$ cat src/rtl/rom_reader_pkg.sv
// Package: rom_reader_pkg
// Shared types and constants for the ROM stream reader.
//   state_t    : burst sequencer state (IDLE, RUN, DRAIN)
//   FIFO_DEPTH : number of entries in the output buffer
package rom_reader_pkg;

    typedef enum logic [1:0] {
        IDLE  = 2'd0,
        RUN   = 2'd1,
        DRAIN = 2'd2
    } state_t;

    localparam int unsigned FIFO_DEPTH = 2;

endpackage

$ cat src/rtl/rom_reader_fifo2.sv
// Module: rom_reader_fifo2
// Two-entry first-word-fall-through FIFO used as the stream output buffer.
// The head entry is visible on dout whenever the FIFO is not empty.
// Ports:
//   CLK    in   clock
//   RESET  in   synchronous active-high reset (empties FIFO, clears storage)
//   push   in   write din this cycle (caller guarantees !full or a same-cycle pop)
//   din    in   write data
//   pop    in   remove head this cycle (caller guarantees !empty)
//   dout   out  head entry
//   empty  out  no entries held
//   full   out  both entries held
module rom_reader_fifo2
    import rom_reader_pkg::*;
#(
    parameter int unsigned WIDTH = 5
) (
    input  logic             CLK,
    input  logic             RESET,
    input  logic             push,
    input  logic [WIDTH-1:0] din,
    input  logic             pop,
    output logic [WIDTH-1:0] dout,
    output logic             empty,
    output logic             full
);

    logic [WIDTH-1:0] r_mem [FIFO_DEPTH];
    logic             r_wr_ptr;
    logic             r_rd_ptr;
    logic [1:0]       r_count;

    always_ff @(posedge CLK) begin
        if (RESET) begin
            r_mem[0] <= '0;
            r_mem[1] <= '0;
            r_wr_ptr <= 1'b0;
            r_rd_ptr <= 1'b0;
            r_count  <= 2'd0;
        end else begin
            if (push) begin
                r_mem[r_wr_ptr] <= din;
                r_wr_ptr        <= ~r_wr_ptr;
            end
            if (pop) begin
                r_rd_ptr <= ~r_rd_ptr;
            end
            // Push and pop together leave occupancy unchanged, including when full.
            case ({push, pop})
                2'b10:   r_count <= r_count + 2'd1;
                2'b01:   r_count <= r_count - 2'd1;
                default: r_count <= r_count;
            endcase
        end
    end

    assign dout  = r_mem[r_rd_ptr];
    assign empty = (r_count == 2'd0);
    assign full  = (r_count == 2'd2);

endmodule

$ cat src/rtl/rom_stream_reader.sv
// Module: rom_stream_reader
// Address sequencer and output buffer around a combinational-read ROM. On START it walks
// RADDR through LEN consecutive words from BASE (wrapping modulo DEPTH), captures RDATA into a
// 2-entry FWFT FIFO and presents it as a valid/ready stream.
// Optional feature macro: ROM_READER_CKSUM_EN adds CKSUM, the XOR of all words popped in the
// current burst (cleared on START acceptance and reset, held after DONE).
// Ports:
//   CLK      in   clock
//   RESET    in   synchronous active-high reset; aborts any burst without DONE
//   START    in   begin burst (IDLE only)
//   BASE     in   first address
//   LEN      in   word count 0..DEPTH
//   RADDR    out  ROM read address
//   RDATA    in   ROM read data (combinational from RADDR)
//   O_DATA   out  stream data
//   O_VALID  out  stream valid
//   O_READY  in   stream ready
//   BUSY     out  high in RUN and DRAIN
//   DONE     out  one-cycle pulse after the final pop
//   CKSUM    out  (ROM_READER_CKSUM_EN only) running XOR of popped words
module rom_stream_reader
    import rom_reader_pkg::*;
#(
    parameter int unsigned DEPTH = 4,
    parameter int unsigned WIDTH = 5,
    localparam int unsigned AW   = $clog2(DEPTH)
) (
    input  logic             CLK,
    input  logic             RESET,
    input  logic             START,
    input  logic [AW-1:0]    BASE,
    input  logic [AW:0]      LEN,
    output logic [AW-1:0]    RADDR,
    input  logic [WIDTH-1:0] RDATA,
    output logic [WIDTH-1:0] O_DATA,
    output logic             O_VALID,
    input  logic             O_READY,
    output logic             BUSY,
`ifdef ROM_READER_CKSUM_EN
    output logic             DONE,
    output logic [WIDTH-1:0] CKSUM
`else
    output logic             DONE
`endif
);

    localparam logic [AW:0] LAST_CNT = (AW + 1)'(1);

    state_t        r_state;
    logic [AW-1:0] r_raddr;
    logic [AW:0]   r_issue_cnt;
    logic [AW:0]   r_drain_cnt;
    logic          r_busy;
    logic          r_done;

    logic          w_fifo_empty;
    logic          w_fifo_full;
    logic          w_push;
    logic          w_pop;

    assign w_pop  = O_VALID & O_READY;
    // A same-cycle pop frees a slot, so a full FIFO can still accept a word.
    assign w_push = (r_state == RUN) && (!w_fifo_full || w_pop);

    rom_reader_fifo2 #(
        .WIDTH (WIDTH)
    ) u_fifo (
        .CLK   (CLK),
        .RESET (RESET),
        .push  (w_push),
        .din   (RDATA),
        .pop   (w_pop),
        .dout  (O_DATA),
        .empty (w_fifo_empty),
        .full  (w_fifo_full)
    );

    always_ff @(posedge CLK) begin
        if (RESET) begin
            r_state     <= IDLE;
            r_raddr     <= '0;
            r_issue_cnt <= '0;
            r_drain_cnt <= '0;
            r_busy      <= 1'b0;
            r_done      <= 1'b0;
        end else begin
            r_done <= 1'b0;
            case (r_state)
                IDLE: begin
                    if (START) begin
                        if (LEN != '0) begin
                            r_state     <= RUN;
                            r_raddr     <= BASE;
                            r_issue_cnt <= LEN;
                            r_drain_cnt <= LEN;
                            r_busy      <= 1'b1;
                        end else begin
                            r_done <= 1'b1;
                        end
                    end
                end
                RUN: begin
                    if (w_push) begin
                        r_raddr     <= r_raddr + AW'(1);
                        r_issue_cnt <= r_issue_cnt - LAST_CNT;
                        if (r_issue_cnt == LAST_CNT) begin
                            r_state <= DRAIN;
                        end
                    end
                    // The last word is always pushed before it can be popped, so the
                    // final pop can only happen in DRAIN.
                    if (w_pop) begin
                        r_drain_cnt <= r_drain_cnt - LAST_CNT;
                    end
                end
                DRAIN: begin
                    if (w_pop) begin
                        r_drain_cnt <= r_drain_cnt - LAST_CNT;
                        if (r_drain_cnt == LAST_CNT) begin
                            r_state <= IDLE;
                            r_busy  <= 1'b0;
                            r_done  <= 1'b1;
                        end
                    end
                end
                default: begin
                    r_state <= IDLE;
                    r_busy  <= 1'b0;
                end
            endcase
        end
    end

    assign RADDR   = r_raddr;
    assign O_VALID = ~w_fifo_empty;
    assign BUSY    = r_busy;
    assign DONE    = r_done;

`ifdef ROM_READER_CKSUM_EN
    logic [WIDTH-1:0] r_cksum;

    always_ff @(posedge CLK) begin
        if (RESET) begin
            r_cksum <= '0;
        end else if (r_state == IDLE && START) begin
            r_cksum <= '0;
        end else if (w_pop) begin
            r_cksum <= r_cksum ^ O_DATA;
        end
    end

    assign CKSUM = r_cksum;
`endif

endmodule

$ cat config.mk
export PLATFORM = ihp-sg13g2
export DESIGN_NAME = rom_stream_reader
export DESIGN_NICKNAME = d
export VERILOG_FILES = /design/src/rtl/rom_reader_pkg.sv /design/src/rtl/rom_reader_fifo2.sv /design/src/rtl/rom_stream_reader.sv
export SDC_FILE = /design/constraint.sdc
export NUM_CORES = 1
export LEC_CHECK = 0
export BUFFER_PORTS_ARGS = -buffer_cell sg13g2_buf_2
export CAP_MARGIN = 0
export CORE_MARGIN = 20
export CORE_UTILIZATION = 54
export DETAILED_ROUTE_END_ITERATION = 7
export HOLD_SLACK_MARGIN = 0.1
export PLACE_DENSITY = 0.81
export SETUP_SLACK_MARGIN = 0.3
export SLEW_MARGIN = 10
export SYNTH_ARGS = -nofsm -noshare
export SYNTH_HDL_FRONTEND = slang
export SYNTH_HIERARCHICAL = 1
export SYNTH_SLANG_ARGS = --single-unit
$ cat constraint.sdc
create_clock -name CLK -period 1.65 [get_ports CLK]
set_clock_uncertainty 0.15 [all_clocks]
set_input_delay 0.165 -clock CLK [delete_from_list [all_inputs] [get_ports CLK]]
set_output_delay 0.165 -clock CLK [all_outputs]
set_load 0.03 [all_outputs]
==> results of run 1 <==
[through the flow]
| stage | setup WS (ns) | hold WS, ns | util |
|---|---|---|---|
| finish | 0.3900 | 0.1136 | 0.7256 |
| floorplan | 0.4016 | 0.06772 | - |
| global placement | 0.2326 | 0.1388 | 0.6473 |
| global route | 0.3321 | 0.1169 | 0.7256 |
| detailed placement | 0.1465 | 0.1438 | 0.6473 |
| CTS | 0.2991 | 0.1031 | 0.7025 |
[cell families (layout without fill, tap and decap cells)]
kind of cell	count (synthesis)	count (layout)	share of synthesized area
xor gates and xnor gates	3	3	0.01554
other	2	27	0.005181
AOI/OAI and AO/OA	43	43	0.1638
DFF	27	27	0.4722
buffers and inverters	15	73	0.06088
and+or+nand+nor	74	74	0.2371
muxes	7	7	0.04534
[flip-flops by register name (all words and copies together) (netlist names), 2 cells and up, named ones only]
name / cells
RADDR: 2
r_issue_cnt: 3
u_fifo/r_count: 2
u_fifo/r_mem: 10
r_drain_cnt: 3
r_state: 2
[repair_timing]
action                                  CTS  global route
hold buffers                             10             0
hold endpoints to repair                 16             0
pin swaps                                 1             7
cloned                                    0             0
endpoints found under the setup margin   14            19
gates resized for setup                   3             8
setup buffers                             3            12
[how the worst max path moves through the flow]
stage / slack [ns] / start / to
2_1_floorplan: 0.40 / u_fifo/r_count[0] / u_fifo/r_mem[0][0]
3_3_place_gp: 0.23 / u_fifo/r_count[0] / u_fifo/r_mem[0][2]
3_5_place_dp: 0.15 / u_fifo/r_count[0] / u_fifo/r_mem[0][1]
4_1_cts: 0.30 / r_state[1] / u_fifo/r_mem[0][1]
5_1_grt: 0.33 / u_fifo/r_count[1] / u_fifo/r_mem[0][4]
6_report: 0.39 / r_state[1] / u_fifo/r_mem[0][0]
[power by group]
group	switching (mW)	internal (mW)	total, mW
clock network	0.137	0.114	0.251
registers	0.0586	1.02	1.08
logic	0.250	0.226	0.475
total	0.446	1.36	1.81
[metal layers]
metal	track usage	share of wire	wire length (um)
Metal5	0	0	0
Metal4	0	0.047	255
Metal3	0.08864	0.40	2191
Metal2	0.1608	0.55	2993
[Yosys cell counts (5+ instances only)]
cell type        number
sg13g2_dfrbpq_1      27
sg13g2_nand2_1       23
sg13g2_a21oi_1       18
sg13g2_nand3_1       10
sg13g2_nor2b_1        9
sg13g2_o21ai_1        9
sg13g2_nor2_1         8
sg13g2_a221oi_1       7
sg13g2_inv_1          7
sg13g2_mux2_1         7
sg13g2_a21o_1         6
sg13g2_nand2b_1       5
sg13g2_or3_1          5
[final cells by class]
class                      count  area share
clock buffer                   5     0.02055
clock inverter                 1    0.001542
inverter                       8     0.01387
multi-input combinational    127      0.3684
sequential                    27      0.3767
tie                           27     0.05550
timing repair buffer          59      0.1634
[critical path, stage by stage (launching register included)]
cell and delay [ns]:
sg13g2_dfrbpq_2 0.22, sg13g2_nand2b_2 0.12, sg13g2_a21o_2 0.17, sg13g2_inv_4 0.06, sg13g2_buf_8 0.09, sg13g2_nor2b_2 0.17
sg13g2_nand2_1 0.08, sg13g2_a21oi_1 0.07
==> run summary, run 1 <==
The flow ran to the end, and the final reports show no timing, DRC or antenna violations. The worst setup slack for register-to-register paths is 0.39 ns. The tools report the remaining max-slew budget at the tightest pin as 0.9293. Worst hold path class: primary input to register. For this design the static power due to leakage is 104.3 nW.

The total of flip-flops plus latches after synthesis is 27. The worst register-to-register path begins at r_state[1]. The post-synthesis average cell area works out to 16.38 um2. The tools report the count of placed standard cells including taps as 223. The required time of the worst setup path was 1.57 ns; the residual DRC count was 0. The first detailed-routing pass ran for 4 iterations.

Counting every sink on the clock net gives 27. After detailed routing, the number of vias per cell comes to 5.862. The endpoint identified for the worst register-to-register timing path is u_fifo/r_mem[0][0]. During placement, the flow inserted port buffers numbering 23. The die covers 12550 um2. The number of tapcells came out at 0.

The initial antenna violation count was 0; the via count of the first global-routing pass was 1389. The die is 112.0 um tall. Setup repair after global routing left no endpoint under its margin. The tools report the post-route non-filler standard cell count as 254. The type of the setup path with the least slack was register to register. In the final design database the tool counted 269 nets. The effective utilization at floorplan came out at 0.5757.

The worst setup path is launched from a register. Worst path arrival time: 1.18 ns. In this run the cell area of the synthesized design comes to 2801 um2.

The average wire length per cell after detail routing is 21.42 um, and the total power is 1.805 mW. Cell depth of the worst flop-to-flop path: 7. The worst-case hold path end point was r_drain_cnt[1]. The cell count after synthesis came out at 171.

In this run the most critical hold path is launched from LEN[1]. The max-fanout violation count came out at 0. In the final layout, the multi-input gates occupy 1301 um2. Across the run, the number of max-cap violations was 0. The tools report the endpoint class of the critical path as a register.

The count of different cell masters after synthesis is 32, and the maximum achievable frequency is 793.7 MHz. Most frequently used flop master after synthesis: sg13g2_dfrbpq_1. Adding up every negative setup slack in the final design gives 0 ns. During I/O placement, the number of pins put on the boundary was 24. Final hold violation count: 0. Leaving out fill and tap cells, the most frequent cells in the layout are sg13g2_tiehi, sg13g2_buf_2, sg13g2_buf_1, sg13g2_dfrbpq_1, sg13g2_nand2_1.

Setup violations remaining at the end of the flow were counted as 0. Subtracting the final worst setup slack from the clock period gives 1.260 ns. The count of synthesis-stage warnings from yosys was 4; the synthesis-to-layout area growth was 26.04%.

Counting instances, the worst hold path has a depth of 4. Dividing total power by cell area gives a power density of 511.2 nW/um2. Wire length of the first global-routing pass: 8445 um. The logs give 0.4722 for the post-synthesis sequential area ratio and 0.4834 for the final RePlAce weighted congestion.

In this run the clock root is driven by a sg13g2_buf_4. The run gives 222 as the layout filler cell count. The total overflow left after global routing is 0. In this run, CTS created clock tree buffers numbering 5. The first routing iteration left 103 violations.

The portion of synthesized cell area occupied by the leading cell type was 0.4722. TritonCTS built the clock tree. The clock tree synthesis step divided the H-tree into 2 levels.

The proportion of layout cells with a drive suffix above 1 is 0.1614, and the register clock-pin slew on the reported worst setup and hold paths is 0.05 ns. After floorplanning, the core was divided into 18 placement rows. The worst IR drop on VDD came out at 5232 uV.

The final critical-path share of the clock period came out at 0.7636. Summed over all nets, the half-perimeter wirelength after detailed placement is 3898 um. Total area of sequential cells: 1330 um2. The source-to-sink clock delay at the later pin of the worst-skew pair is 0.20 ns, and the count of antenna-violating nets left after detailed routing is 0. Entering global routing, the biggest net connects 9 pins. The overall routed net length came out at 5440 um. The cell taking the most area after synthesis is sg13g2_dfrbpq_1. By area the synthesized netlist is led by sg13g2_dfrbpq_1, sg13g2_nand2_1, sg13g2_a21oi_1. Total routing resource utilization after global routing: 0.05994.

For the pin with the worst max-slew slack, the measured transition is 0.1772 ns. The logs give 3531 um2 for the final design instance area without fill and 3150 um2 for the post-place instance area. Most frequent standard cell in the layout excluding fill and tap cells: sg13g2_tiehi. The number of pins exceeding their max-slew limit in the final report is 0. The number of antenna cells inserted was 0. The core region is 4866 um2. Largest fanout on the critical path: 8. Via total after detailed routing: 1489.

The overall die width is 112.0 um. For the maximum buffer depth of the clock tree, the log shows 2.
Power figures use the tool's default switching activity.
==> run 2, diff against run 1 <==
--- a/config.mk
+++ b/config.mk
@@ -8,7 +8,7 @@
 export BUFFER_PORTS_ARGS = -buffer_cell sg13g2_buf_2
 export CAP_MARGIN = 0
 export CORE_MARGIN = 20
-export CORE_UTILIZATION = 54
+export CORE_UTILIZATION = 51
 export DETAILED_ROUTE_END_ITERATION = 7
 export HOLD_SLACK_MARGIN = 0.1
 export PLACE_DENSITY = 0.81
==> constraint.sdc (replaced) <==
create_clock -name CLK -period 1.15 [get_ports CLK]
set_clock_uncertainty 0.15 [all_clocks]
set_input_delay 0.115 -clock CLK [delete_from_list [all_inputs] [get_ports CLK]]
set_output_delay 0.115 -clock CLK [all_outputs]
set_load 0.03 [all_outputs]
==> run 2 against run 1 <==
Compared with the run above: the flow now finishes with violations (setup timing); critical path type unchanged; maximum frequency is 6.3% higher; largest power group unchanged; flip-flop and latch count is the same; wire length increased by 1.4%.
==> run summary, run 2 (synthesis results as in run 1) <==
The pin count of the biggest net entering global routing is 9 (unchanged), and the count of antenna-violating nets left after detailed routing is 0 (unchanged). The cell leakage power came out at 108.0 nW (+3.6%). Leaving out fill and tap cells, the most frequent cell in the layout is sg13g2_tiehi. The run gives 1455 (-2.3%) as the via total after detailed routing. The logs give -0.04 ns (-0.43 ns) for the worst setup slack for register-to-register paths and 0 (unchanged) for the final hold violation count. The max-fanout violation count was 0 (unchanged); the total power per unit cell area was 747.0 nW/um2 (+46%). The source-to-sink clock delay at the later pin of the worst-skew pair was 0.20 ns (about the same); the final setup violation count was 9 (+9). The smallest setup slack after layout is -0.03528 ns (-0.4253 ns), and the worst-margin pin slew is 0.2105 ns (+0.03333 ns).

The logs give 843.7 MHz (+6.3%) for the maximum achievable frequency and 0.306 (+0.043) for the relative contribution of combinational cells to total power. The worst path arrival time is 1.10 ns (-0.08 ns). u_fifo/r_mem holds more flip-flops than any other register.

The detailed placer's ending HPWL is 4010 um (+2.9%). The maximum level of the CTS H-tree came out at 2 (unchanged). The run gives 0 (unchanged) as the leftover overflow at the end of global routing.

The via-per-instance ratio was 5.575 (-4.9%). Total routing resource utilization after global routing: 0.06104 (+0.001096). The overall die width was 114.1 um (+1.9%). The tools report the post-place instance area as 3255 um2 (+3.3%). The power dissipated by switching net loads is 688.6 uW (+55%), and the total number of clock tree sinks is 27 (unchanged). The top cell types in the final layout, fill and taps aside, are sg13g2_tiehi, sg13g2_buf_1, sg13g2_buf_2, sg13g2_dfrbpq_1, sg13g2_nand2_1. The overall routed net length was 5518 um (+1.4%). The count of placed standard cells including taps was 233 (+4.5%); the final critical-path share of the clock period was 1.031 (+0.2670). The run gives 24 (unchanged) as the number of top-level design ports. The worst setup path is launched from a register. TritonCTS built the clock tree.

The number of core rows is 18 (unchanged). The worst hold path class is primary input to register. For the remaining max-slew budget at the tightest pin, the log shows 0.9160 (-0.01329). The via count of the first global-routing pass was 1508 (+8.6%); the count of hold-fix buffers inserted at cts was 7 (-3). The proportion of layout cells with a drive suffix above 1 is 0.2261 (+0.06464), and the register clock-pin slew on the reported worst setup and hold paths is 0.05 ns (about the same). The maximum buffer depth of the clock tree was 2 (unchanged).

The average wire length per cell after detail routing was 21.14 um (-1.3%). The checks that failed: setup timing. Number of port buffers: 23 (unchanged). The residual DRC count is 0 (unchanged).

The sequential share of power was 0.554 (-0.043); the post-route non-filler standard cell count was 261 (+2.8%). The run gives 1.06 ns (-0.51 ns) as the required time of the worst setup path. The effective utilization at floorplan was 0.5570 (-0.01869); the wire length of the first global-routing pass was 8856 um (+4.9%). The flip-flop count of the largest register, all copies and words added works out to 10 (unchanged). The logs give 13020 um2 (+3.8%) for the area enclosed by the die boundary and 109 (+5.8%) for the initial detailed-routing violation count. The run gives 2.095 mW (+54%) as the cell-internal power. The TritonCTS buffer count was 5 (unchanged).

Height of the chip: 114.1 um (+1.9%). The final critical-path required period was 1.185 ns (-0.07471 ns); the number of pins exceeding their max-slew limit in the final report was 0 (unchanged). STA classifies the critical path endpoint as a register. The tools report the final design instance area without fill as 3727 um2 (+5.5%).

The root buffer cell chosen for the clock tree is sg13g2_buf_4. The max-cap violation count came out at 0 (unchanged). The largest fanout on the critical path is 7 (-1). The clock network fraction of design power came out at 0.139 (about the same). The run gives 0 (unchanged) as the number of tapcells. The tools report the post-placement worst setup slack as -0.02996 ns (-0.1764 ns).

The final RePlAce weighted congestion is 0.4694 (-2.9%), and the worst hold slack is 0.04507 ns (-0.06856 ns). The worst IR drop on VDD is 5518 uV (+5.5%). For the net count reported at finish, the log shows 274 (+1.9%). Setup repair after global routing could not meet its margin everywhere.

The tools report the number of antenna cells inserted as 0 (unchanged). The number of detailed-routing iterations run before antenna repair came out at 4 (unchanged). The initial antenna violation count was 0 (unchanged); the synthesis-to-layout area growth was 33.03%.

The worst setup path is of the register to register kind. The tools report the area of the core as 5030 um2 (+3.4%). The largest registers in the layout are u_fifo/r_mem (10), r_drain_cnt (3), r_issue_cnt (3). The run finished, with violations left. The net switching share of the total power was 0.2474 (+0.0005148).
## run 2: cell count changes in the layout (fill, tap and decap cells not counted), moves of 2 or more
| cell | previous run | this run |
|---|---|---|
| sg13g2_buf_8 | 1 | 8 |
| sg13g2_a21oi_2 | 0 | 2 |
| sg13g2_inv_1 | 8 | 6 |
| sg13g2_a21oi_1 | 18 | 16 |
| sg13g2_buf_4 | 5 | 8 |
| sg13g2_dlygate4sd3_1 | 9 | 7 |
## run 2: power groups by stage
| stage | combinational, mW | sequential [mW] | clock [mW] |
|---|---|---|---|
| 2_1_floorplan | 0.474 | 1.56 | 0 |
| 3_3_place_gp | 0.635 | 1.55 | 0 |
| 3_5_place_dp | 0.653 | 1.56 | 0 |
| 4_1_cts | 0.817 | 1.54 | 0.404 |
| 5_1_grt | 0.918 | 1.55 | 0.435 |
| 6_report | 0.853 | 1.54 | 0.388 |
## run 2: area by class of cell
cell class	instances	area (um2)
timing repair buffer	64	723.9
tie	27	196.0
fill	220	1303
clock buffer	7	87.09
inverter	8	56.25
sequential	27	1332
clock inverter	1	5.443
multi-input combinational	127	1326
## run 2: critical path, stage by stage (launching register included)
cell and delay [ns]:
sg13g2_dfrbpq_2 0.21, sg13g2_nor2_2 0.04, sg13g2_nand2b_1 0.09, sg13g2_a21o_2 0.15, sg13g2_inv_4 0.05, sg13g2_buf_8 0.07
sg13g2_nor2b_2 0.15, sg13g2_nand2_1 0.07, sg13g2_a21oi_1 0.07
## run 2: final timing paths
kind,from,end,cells past startpoint
worst max-delay path,u_fifo/r_count[1],u_fifo/r_mem[0][1],8
worst min-delay path,RESET,u_fifo/r_count[0],3
worst max register to register,u_fifo/r_count[1],u_fifo/r_mem[0][1],8
worst min register to register,u_fifo/r_mem[1][3],u_fifo/r_mem[1][3],2
## run 2: routing by layer
layer | wire (um) | up-vias | track usage
Metal2 | 3074 | 650 | 0.1577
Metal3 | 2290 | 38 | 0.09313
Metal5 | 0 | - | 0
Metal4 | 152 | 0 | 0.001502
Metal1 | - | 767 | -
## run 2: what timing repair did
| action | in CTS | in global routing |
|---|---|---|
| hold endpoints to repair | 23 | 10 |
| endpoints found under the setup margin | 33 | 34 |
| pin swaps | 16 | 14 |
| setup buffers | 10 | 3 |
| resized for setup | 25 | 6 |
## run 2: through the flow
step	total power [mW]	util	setup TNS [ns]
2_1_floorplan	2.037	-	-0.3955
3_3_place_gp	2.186	0.6472	0
6_report	2.784	0.7410	-0.1704
3_5_place_dp	2.211	0.6472	-0.04778
4_1_cts	2.762	0.7323	-0.1095
5_1_grt	2.905	0.7410	-1.186
